--- src/rtl/train_motion_sequencer.sv ---
// Train motion sequencer.
// Initiator on the countdown-timer interface: every timed phase loads its
// duration with a one-cycle strobe and waits for a fresh tmr_done. The state
// code is published on present_state. Motor, door and alarm drives are Moore
// outputs, registered together with the state.
module train_motion_sequencer #(
  parameter int unsigned   TW      = 19,
  parameter logic [TW-1:0] T_ALARM = 19'd50000,
  parameter logic [TW-1:0] T_ACCEL = 19'd200000,
  parameter logic [TW-1:0] T_BRAKE = 19'd150000,
  parameter logic [TW-1:0] T_DOOR  = 19'd40000,
  parameter logic [TW-1:0] T_DWELL = 19'd100000
) (
  input  logic          clk,
  input  logic          rst,
  input  logic          start,
  input  logic          station_sensor,
  input  logic          door_closed,
  input  logic          obstacle,
  input  logic          emergency,
  input  logic          tmr_done,
  output logic [TW-1:0] tmr_value,
  output logic          tmr_load,
  output logic [3:0]    present_state,
  output logic [1:0]    motor_cmd,
  output logic          doors_open,
  output logic          alarm,
  output logic [7:0]    stop_count
);

  localparam logic [3:0] S_IDLE       = 4'd0;
  localparam logic [3:0] S_WARN       = 4'd1;
  localparam logic [3:0] S_ACCEL      = 4'd2;
  localparam logic [3:0] S_CRUISE     = 4'd3;
  localparam logic [3:0] S_BRAKE      = 4'd4;
  localparam logic [3:0] S_DOOR_OPEN  = 4'd5;
  localparam logic [3:0] S_DWELL      = 4'd6;
  localparam logic [3:0] S_DOOR_CLOSE = 4'd7;
  localparam logic [3:0] S_EMERG      = 4'd8;
  localparam logic [3:0] S_FAULT      = 4'd9;

  localparam logic [1:0] M_STOP   = 2'b00;
  localparam logic [1:0] M_ACCEL  = 2'b01;
  localparam logic [1:0] M_CRUISE = 2'b10;
  localparam logic [1:0] M_BRAKE  = 2'b11;

  typedef struct packed {
    logic [1:0] motor;
    logic       doors;
    logic       alarm;
  } drive_t;

  logic [3:0]    state, state_next;
  logic          armed, expired, load_next, stop_inc;
  logic [TW-1:0] dur_cur, dur_next;
  drive_t        drv, drv_next;

  // States that own a timer interval.
  function automatic logic is_timed(input logic [3:0] s);
    case (s)
      S_WARN, S_ACCEL, S_BRAKE, S_DOOR_OPEN,
      S_DWELL, S_DOOR_CLOSE, S_EMERG: is_timed = 1'b1;
      default:                        is_timed = 1'b0;
    endcase
  endfunction

  // Interval length for each timed state (door close reuses T_DOOR as its
  // timeout, emergency hold reuses T_BRAKE).
  function automatic logic [TW-1:0] duration(input logic [3:0] s);
    case (s)
      S_WARN:       duration = T_ALARM;
      S_ACCEL:      duration = T_ACCEL;
      S_BRAKE:      duration = T_BRAKE;
      S_DOOR_OPEN:  duration = T_DOOR;
      S_DWELL:      duration = T_DWELL;
      S_DOOR_CLOSE: duration = T_DOOR;
      S_EMERG:      duration = T_BRAKE;
      default:      duration = '0;
    endcase
  endfunction

  assign dur_cur  = duration(state);
  assign dur_next = duration(state_next);

  // A zero-length phase is done on its only cycle; otherwise only a done
  // seen after the timer went busy again counts, so a stale flag is ignored.
  assign expired = (is_timed(state) && (dur_cur == '0)) ? 1'b1 : (armed & tmr_done);

  // Next-state selection, one transition per clock in priority order.
  always_comb begin
    state_next = state;
    stop_inc   = 1'b0;
    if (state > S_FAULT) begin
      state_next = S_FAULT;
    end else if (emergency && (state != S_IDLE) && (state != S_EMERG) && (state != S_FAULT)) begin
      state_next = S_EMERG;
    end else begin
      case (state)
        S_IDLE:       if (start && door_closed) state_next = S_WARN;
        S_WARN:       if (expired) state_next = S_ACCEL;
        S_ACCEL:      if (expired) state_next = S_CRUISE;
        S_CRUISE:     if (station_sensor) state_next = S_BRAKE;
        S_BRAKE:      if (expired) state_next = S_DOOR_OPEN;
        S_DOOR_OPEN:  if (expired) state_next = S_DWELL;
        S_DWELL:      if (expired) state_next = S_DOOR_CLOSE;
        S_DOOR_CLOSE: begin
          if (obstacle) begin
            state_next = S_DOOR_OPEN;
          end else if (door_closed) begin
            state_next = S_WARN;
            stop_inc   = 1'b1;
          end else if (expired) begin
            state_next = S_FAULT;
          end
        end
        S_EMERG:      if (expired && !emergency) state_next = S_IDLE;
        default:      state_next = S_FAULT;
      endcase
    end
  end

  // Load strobe accompanies every entry into a timed state with a nonzero
  // interval; holding in a state never reloads.
  assign load_next = (state_next != state) && is_timed(state_next) && (dur_next != '0);

  // Moore drive decode for the state being entered.
  always_comb begin
    drv_next = '0;
    case (state_next)
      S_WARN:               drv_next.alarm = 1'b1;
      S_ACCEL:              drv_next.motor = M_ACCEL;
      S_CRUISE:             drv_next.motor = M_CRUISE;
      S_BRAKE:              drv_next.motor = M_BRAKE;
      S_DOOR_OPEN, S_DWELL: drv_next.doors = 1'b1;
      S_EMERG: begin
        drv_next.motor = M_BRAKE;
        drv_next.alarm = 1'b1;
      end
      S_FAULT:              drv_next.alarm = 1'b1;
      default:              drv_next.motor = M_STOP;
    endcase
  end

  // State and drive registers.
  always_ff @(posedge clk or posedge rst) begin
    if (rst) begin
      state <= S_IDLE;
      drv   <= '0;
    end else begin
      state <= state_next;
      drv   <= drv_next;
    end
  end

  // Timer interface: value is held between loads, strobe lasts one cycle.
  always_ff @(posedge clk or posedge rst) begin
    if (rst) begin
      tmr_load  <= 1'b0;
      tmr_value <= '0;
    end else begin
      tmr_load <= load_next;
      if (load_next) tmr_value <= dur_next;
    end
  end

  // Arm once the timer reports busy after a load.
  always_ff @(posedge clk or posedge rst) begin
    if (rst)            armed <= 1'b0;
    else if (load_next) armed <= 1'b0;
    else if (!tmr_done) armed <= 1'b1;
  end

  // Completed station stops, wrapping at 8 bits.
  always_ff @(posedge clk or posedge rst) begin
    if (rst)           stop_count <= 8'd0;
    else if (stop_inc) stop_count <= stop_count + 8'd1;
  end

  assign present_state = state;
  assign motor_cmd     = drv.motor;
  assign doors_open    = drv.doors;
  assign alarm         = drv.alarm;

endmodule

--- config.mk ---
export PLATFORM = asap7
export DESIGN_NAME = train_motion_sequencer
export DESIGN_NICKNAME = d
export VERILOG_FILES = /design/src/rtl/train_motion_sequencer.sv
export SDC_FILE = /design/constraint.sdc
export NUM_CORES = 1
export LEC_CHECK = 0
export BUFFER_PORTS_ARGS = -buffer_cell BUFx3_ASAP7_75t_R
export CORE_AREA = 1 1 8 8.2
export CORNER = TC
export CTS_CLUSTER_DIAMETER = 15
export DETAILED_ROUTE_END_ITERATION = 8
export DIE_AREA = 0 0 9 9.2
export PLACE_DENSITY_LB_ADDON = 0.25
export SKIP_LAST_GASP = 1
export SLEW_MARGIN = 20
export SYNTH_ARGS = -nofsm -noshare
export SYNTH_HDL_FRONTEND = slang
export SYNTH_SLANG_ARGS = --single-unit
export TNS_END_PERCENT = 10
--- constraint.sdc ---
# times in ps, capacitances in fF
create_clock -name clk -period 620 [get_ports clk]
set_clock_uncertainty 5 [all_clocks]
set_input_delay 0 -clock clk [delete_from_list [all_inputs] [get_ports clk]]
set_output_delay 0 -clock clk [all_outputs]
set_load 0.5 [all_outputs]
Yosys cells after proc, flatten, opt, wreduce, memory -nomap -nowiden:

Cells that the tools add are included.

* register bits after elaboration: 37
* input bits: 8
* output and inout bits: 36
* word-level logic and storage cells: 82

* add/sub/neg operators: 1
* order comparisons: 1
* equal/unequal tests: 21
* muxes and demuxes: 29
* bitwise operators: 1
* reductions and logical operators: 21

Operators by type and width (number)
* $pmux 18 s5: 2
* $mux 4: 13
* $pmux 4 s9: 1
* $eq 4x3->1 const B: 8
* $logic_not 19->1: 1
* $reduce_bool 19->1: 1
* $eq 4x2->1 const B: 4
* $reduce_or 7->1: 2
* $eq 4x4->1 const B: 3
* $mux 1: 12
* $reduce_or 2->1: 5
* $add 8x1->8 const B: 1
* $eq 4x1->1 const B: 2
* $logic_and 1x1->1: 8
* $ne 4x4->1 const B: 2
* $pmux 2 s3: 1
* $gt 4x4->1 const B: 1
* $logic_not 4->1: 1
* $ne 4x4->1: 1
* $reduce_bool 4->1: 1
* $reduce_or 3->1: 1
* $ne 2x1->1 const B: 1
* $and 1x1->1: 1
* $logic_not 1->1: 1

Longest topological paths before layout:

* depth after elaboration: 18
* depth in mapped cells: 12
* gate-level depth less buffers: 9

Worst setup path before layout:

No wires, ideal clock.

* kind: register to register
* from: register state[0], in the netlist present_state[0]
* to: register tmr_value[9]
* setup time: 18.7 ps
* arrival: 359.8 ps
* required time: 596.3 ps
* setup slack: 236.5 ps
* cell stages (with the launch flop): 11
* path buffers: 2
* clock period less this slack: 383.5 ps
* path through: DFFASRHQNx1 > OR4x1 > OR5x1 > INVx2 > NOR3x2 > BUFx6f > AO22x2 > AO211x2 > BUFx6f > AOI211x1 > AO21x2

* longest elaborated chain between the ends: 17
* elaborated cells between the ends (all ways): 55
* classes of those cells: 1 x order compare; 18 x eq/ne; 19 x mux; 17 x reduce/logical

Ends and longest elaborated chain
* from (decl): RTL line 53 `logic [3:0] state, state_next;`
* from (signal assigned): RTL line 150 `state <= state_next;`
* $eq 4x3->1 / $eq 4x4->1 (equally long branches): RTL line 60, 70, 98
* $reduce_or 2->1 (no line)
* $pmux 18 s5: RTL line 70 `case (s)`
* $logic_not 19->1: RTL line 87 `assign expired = (is_timed(state) && (dur_cur == '0)) ? 1'b1 : (armed & tmr_done);`
* $logic_and 1x1->1: RTL line 87
* $mux 1: RTL line 87
* $mux 4: RTL line 112 `end else if (expired) begin`
* $mux 4: RTL line 109 `end else if (door_closed) begin`
* $mux 4: RTL line 107 `if (obstacle) begin`
* $pmux 4 s9: RTL line 98 `case (state)`
* $mux 4: RTL line 95 `end else if (emergency && (state != S_IDLE) && (state != S_EMERG) && (state != S_FAULT)) begin`
* $mux 4: RTL line 93 `if (state > S_FAULT) begin`
* $eq 4x3->1 (tied with other cells): RTL line 60, 70
* $reduce_or 2->1 (no line) / $reduce_or 7->1 (equally long branches)
* $pmux 18 s5 / $mux 1 (equally long branches): RTL line 70, 60
* $reduce_bool 19->1 / $logic_and 1x1->1 (equally long branches): RTL line 124 `assign load_next = (state_next != state) && is_timed(state_next) && (dur_next != '0);`
* $logic_and 1x1->1: RTL line 124
* to (signal assigned): RTL line 162 `if (load_next) tmr_value <= dur_next;`
* to (decl): RTL line 22 `output logic [TW-1:0] tmr_value,`

Several ways; a longest one is shown, not always the timed one.
A chain may end at the register's enable or synchronous reset.

Worst setup path after layout:

* from: register state[2], in the netlist present_state[2]
* to: register tmr_value[11]

* longest elaborated chain between the ends: 17
* elaborated cells between the ends (all ways): 55
* classes of those cells: 1 x order compare; 18 x eq/ne; 19 x mux; 17 x reduce/logical

Ends and longest elaborated chain (RTL line)
* $eq 4x3->1 / $eq 4x4->1 (equally long branches): 60, 70, 98
* $reduce_or 2->1 (no line)
* $pmux 18 s5: 70
* $logic_not 19->1: 87
* $logic_and 1x1->1: 87
* $mux 1: 87
* $mux 4: 112
* $mux 4: 109
* (+2 left out)
* $mux 4: 95
* $mux 4 *: 93
* net state_next[3]: 53
* $eq 4x3->1 (tied with other cells): 60, 70
* $reduce_or 2->1 (no line) / $reduce_or 7->1 (equally long branches)
* $pmux 18 s5 / $mux 1 (equally long branches): 70, 60
* $reduce_bool 19->1 / $logic_and 1x1->1 (equally long branches): 124
* $logic_and 1x1->1: 124

The timed path passes the listed nets; every way through them passes the cells marked *.

==> impl_metrics.tcl <==
set metrics [dict create \
    overflow 0 \
    slew_viol_final 0 \
    yosys.area.top_type "DFFASRHQNx1" \
    yosys_register_bits 29 \
    tightestPinTransition_ps 94.0 \
    grt_pass1_vias 1575 \
    min_path_type "input pin to register" \
    critPathMaxFanout 14 \
    io_pins 44 \
    dp_hpwl_um 349 \
    async_flop_share_pct 100 \
    crit_buf_inv 2 \
    cp_top_family "simple AND/OR/NAND/NOR gates" \
    grt_max_degree 30 \
    reg2reg_to "tmr_value[11]$_DFFE_PP0P_" \
    fin_cells 314 \
    syn_area_per_cell_um2 0.138 \
    p_int_mw 0.170 \
    core-area_um2 48.9 \
    row_count 26 \
    path_clk_slew_ps 28 \
    vias 1763 \
    critPathKind "register to register" \
    firstDrtPassIters 4 \
    ys_seq_area_share_pct 42.3 \
    cts_resized 0 \
    cts_buffers 5 \
    critPathLaunchType "register" \
    drc 0 \
    drtAntennaViolNets 0 \
    postCtsSetupBuffers 0 \
    leakagePower_nw 24.4 \
    wire_per_inst_um 1.38 \
    seqPwrFrac_pct 30.2 \
    p_comb_share_pct 53.8 \
    clock_tree.buffer_depth 2 \
    path_common_cell "INVx2" \
    nets 269 \
    antennaDiodeCount 0 \
    cts_hold_buf 4 \
    grt_pass1_wl_um 714 \
    start_util_pct 53.2 \
    place_inst 296 \
    rrSetupSlack_ps 201 \
    pwr_density_cell_mw_per_mm2 8550 \
    post-route-period-util_pct 67.5 \
    p_sw_mw 0.108 \
    crit_path_cell_trace "OR4x1 -> OR5x1 -> INVx2 -> NOR3x2 -> INVx2 -> OA211x2 -> AO211x2 -> AOI211x1 -> AOI21x1" \
    end_kind "register" \
    synth_top_area_share_pct 42.3 \
    fillerInstances 301 \
    fin_hold_ws_ps 9.47 \
    slowest_delay_ps 100 \
    synthesis.area_um2 26.0 \
    crit_start "present_state[2]$_DFF_PP0_" \
    postSynthCellCount 188 \
    power_frac_clock_pct 16.0 \
    max_slew_margin_pct 70.6 \
    multiInputGateArea_um2 11.6 \
    seq_area_um2 11.0 \
    pre_cts_slack_ps 200 \
    cts_max_level 2 \
    outcome "completed" \
    cp-endpoint "tmr_value[11]$_DFFE_PP0P_" \
    min_period_ps 419 \
    dieArea_um2 82.8 \
    power_mw 0.279 \
    finalSetupViolations 0 \
    syn2layout_area_growth_pct 25.3 \
    viasPerCell 5.61 \
    yosysWarnings 1 \
    tns_ps 0 \
    ff2ff_path_depth 9 \
    cp.depth 9 \
    netlist_top_cells_area "DFFASRHQNx1 (42%), INVx1 (6.1%), OA21x2 (5.5%)" \
    place_area_um2 30.8 \
    grt_util_all_layers_pct 6.83 \
    fmax_mhz 2390 \
    cts_tree "done" \
    final_core_util_pct 66.7 \
    max-cap-violations 0 \
    peakVddDrop_uv 2060 \
    clk_latency_ps 50 \
    yosysUniqueCellTypes 38 \
    drtIter0Drc 19 \
    die_x_um 9 \
    crit_arrival_ps 444 \
    root_buffer "BUFx2" \
    setup_ws_ps 201 \
    crit_path_top_delay_cell "DFFASRHQNx1" \
    timing.rr.start "present_state[2]$_DFF_PP0_" \
    drive_gt1_share_pct 40.5 \
    rsz0062_at_grt "false" \
    ys.flop_type "DFFASRHQNx1" \
    sw_frac_of_total_pct 38.9 \
    final_area_um2 32.6 \
    port_buffers 37 \
    gp_congestion 0.510 \
    crit_required_ps 645 \
    die_h_um 9.20 \
    cts.sinks 29 \
    routed_wl_um 432 \
    finalHoldViolCount 0 \
]
state kept, by name, summed over array words and instances (netlist names):
name,count
alarm,1
armed,1
doors_open,1
motor_cmd,2
present_state,4
stop_count,8
tmr_load,1
tmr_value,11
final cells by class:
| cell class | count | share of cell area [%] |
|---|---|---|
| timing repair buffer | 47 | 12.6 |
| inverter | 41 | 5.77 |
| sequential | 29 | 33.7 |
| tie | 35 | 4.70 |
| tap | 52 | 4.65 |
| clock buffer | 8 | 2.82 |
| multi-input combinational | 102 | 35.7 |
power groups by stage:
| stage | logic [mW] | clock network, mW | registers, mW |
|---|---|---|---|
| CTS | 0.150 | 0.0452 | 0.0842 |
| detailed placement | 0.150 | 0 | 0.0857 |
| floorplan | 0.135 | 0 | 0.0809 |
| global placement | 0.149 | 0 | 0.0857 |
| global route | 0.159 | 0.0474 | 0.0852 |
| finish | 0.150 | 0.0445 | 0.0841 |
how the worst min path moves through the flow:
stage,startpoint,to,slack [ps],cells past startpoint
detailed placement,tmr_done,armed$_DFFE_PP0P_,44,3
floorplan,tmr_done,armed$_DFFE_PP0P_,19,2
CTS,rst,stop_count[7]$_DFFE_PP0P_,2,2
finish,door_closed,stop_count[1]$_DFFE_PP0P_,9,5
global placement,tmr_done,armed$_DFFE_PP0P_,46,3
global route,door_closed,stop_count[1]$_DFFE_PP0P_,8,5
worst register-to-register path: cells and delay by family (launching register included):
| kind | cells | stage delay [ps] |
|---|---|---|
| AOI/OAI and AO/OA | 4 | 124 |
| DFF | 1 | 100 |
| and+or+nand+nor | 3 | 137 |
| buffers and inverters | 2 | 34 |
cell usage in the layout, fill, tap and decap left out, types with 5 or more instances in the layout:
| cell | count |
|---|---|
| AND3x1 | 5 |
| OAI21x1 | 6 |
| XNOR2x2 | 5 |
| TIELOx1 | 6 |
| AO21x1 | 8 |
| BUFx2 | 13 |
| AND2x2 | 12 |
| TIEHIx1 | 29 |
| DFFASRHQNx1 | 29 |
| AOI21x1 | 5 |
| OR3x1 | 5 |
| INVx1 | 36 |
| NAND2x1 | 5 |
| OA21x2 | 14 |
| BUFx3 | 37 |
metal layers:
metal	GRT usage (%)	part of all wire, %	routed length (um)	up-vias
M1	-	-	-	711
M2	15.0	37	159	926
M3	12.6	48	207	100
M4	3.47	11	49	26
M5	2.79	3.7	16	0
M6	0	0	0	0
M7	0	0	0	-
synthesized netlist by cell type, types with 5 or more instances:
cell,number
BUFx2,8
AND3x1,5
INVx1,36
BUFx6f,5
OAI21x1,6
AOI21x1,5
OA21x2,14
AND2x2,12
XNOR2x2,5
NAND2x1,5
AO21x1,8
OR3x1,5
DFFASRHQNx1,29
kinds of logic after synthesis:
logic type | synth area share (%)
AO/OA/AOI/OAI | 20.9
XOR/XNOR | 3.76
buffers and inverters | 12.6
flip-flops | 42.3
other | 0.336
AND/OR/NAND/NOR | 20.1
(Power assumes the default switching activity.)
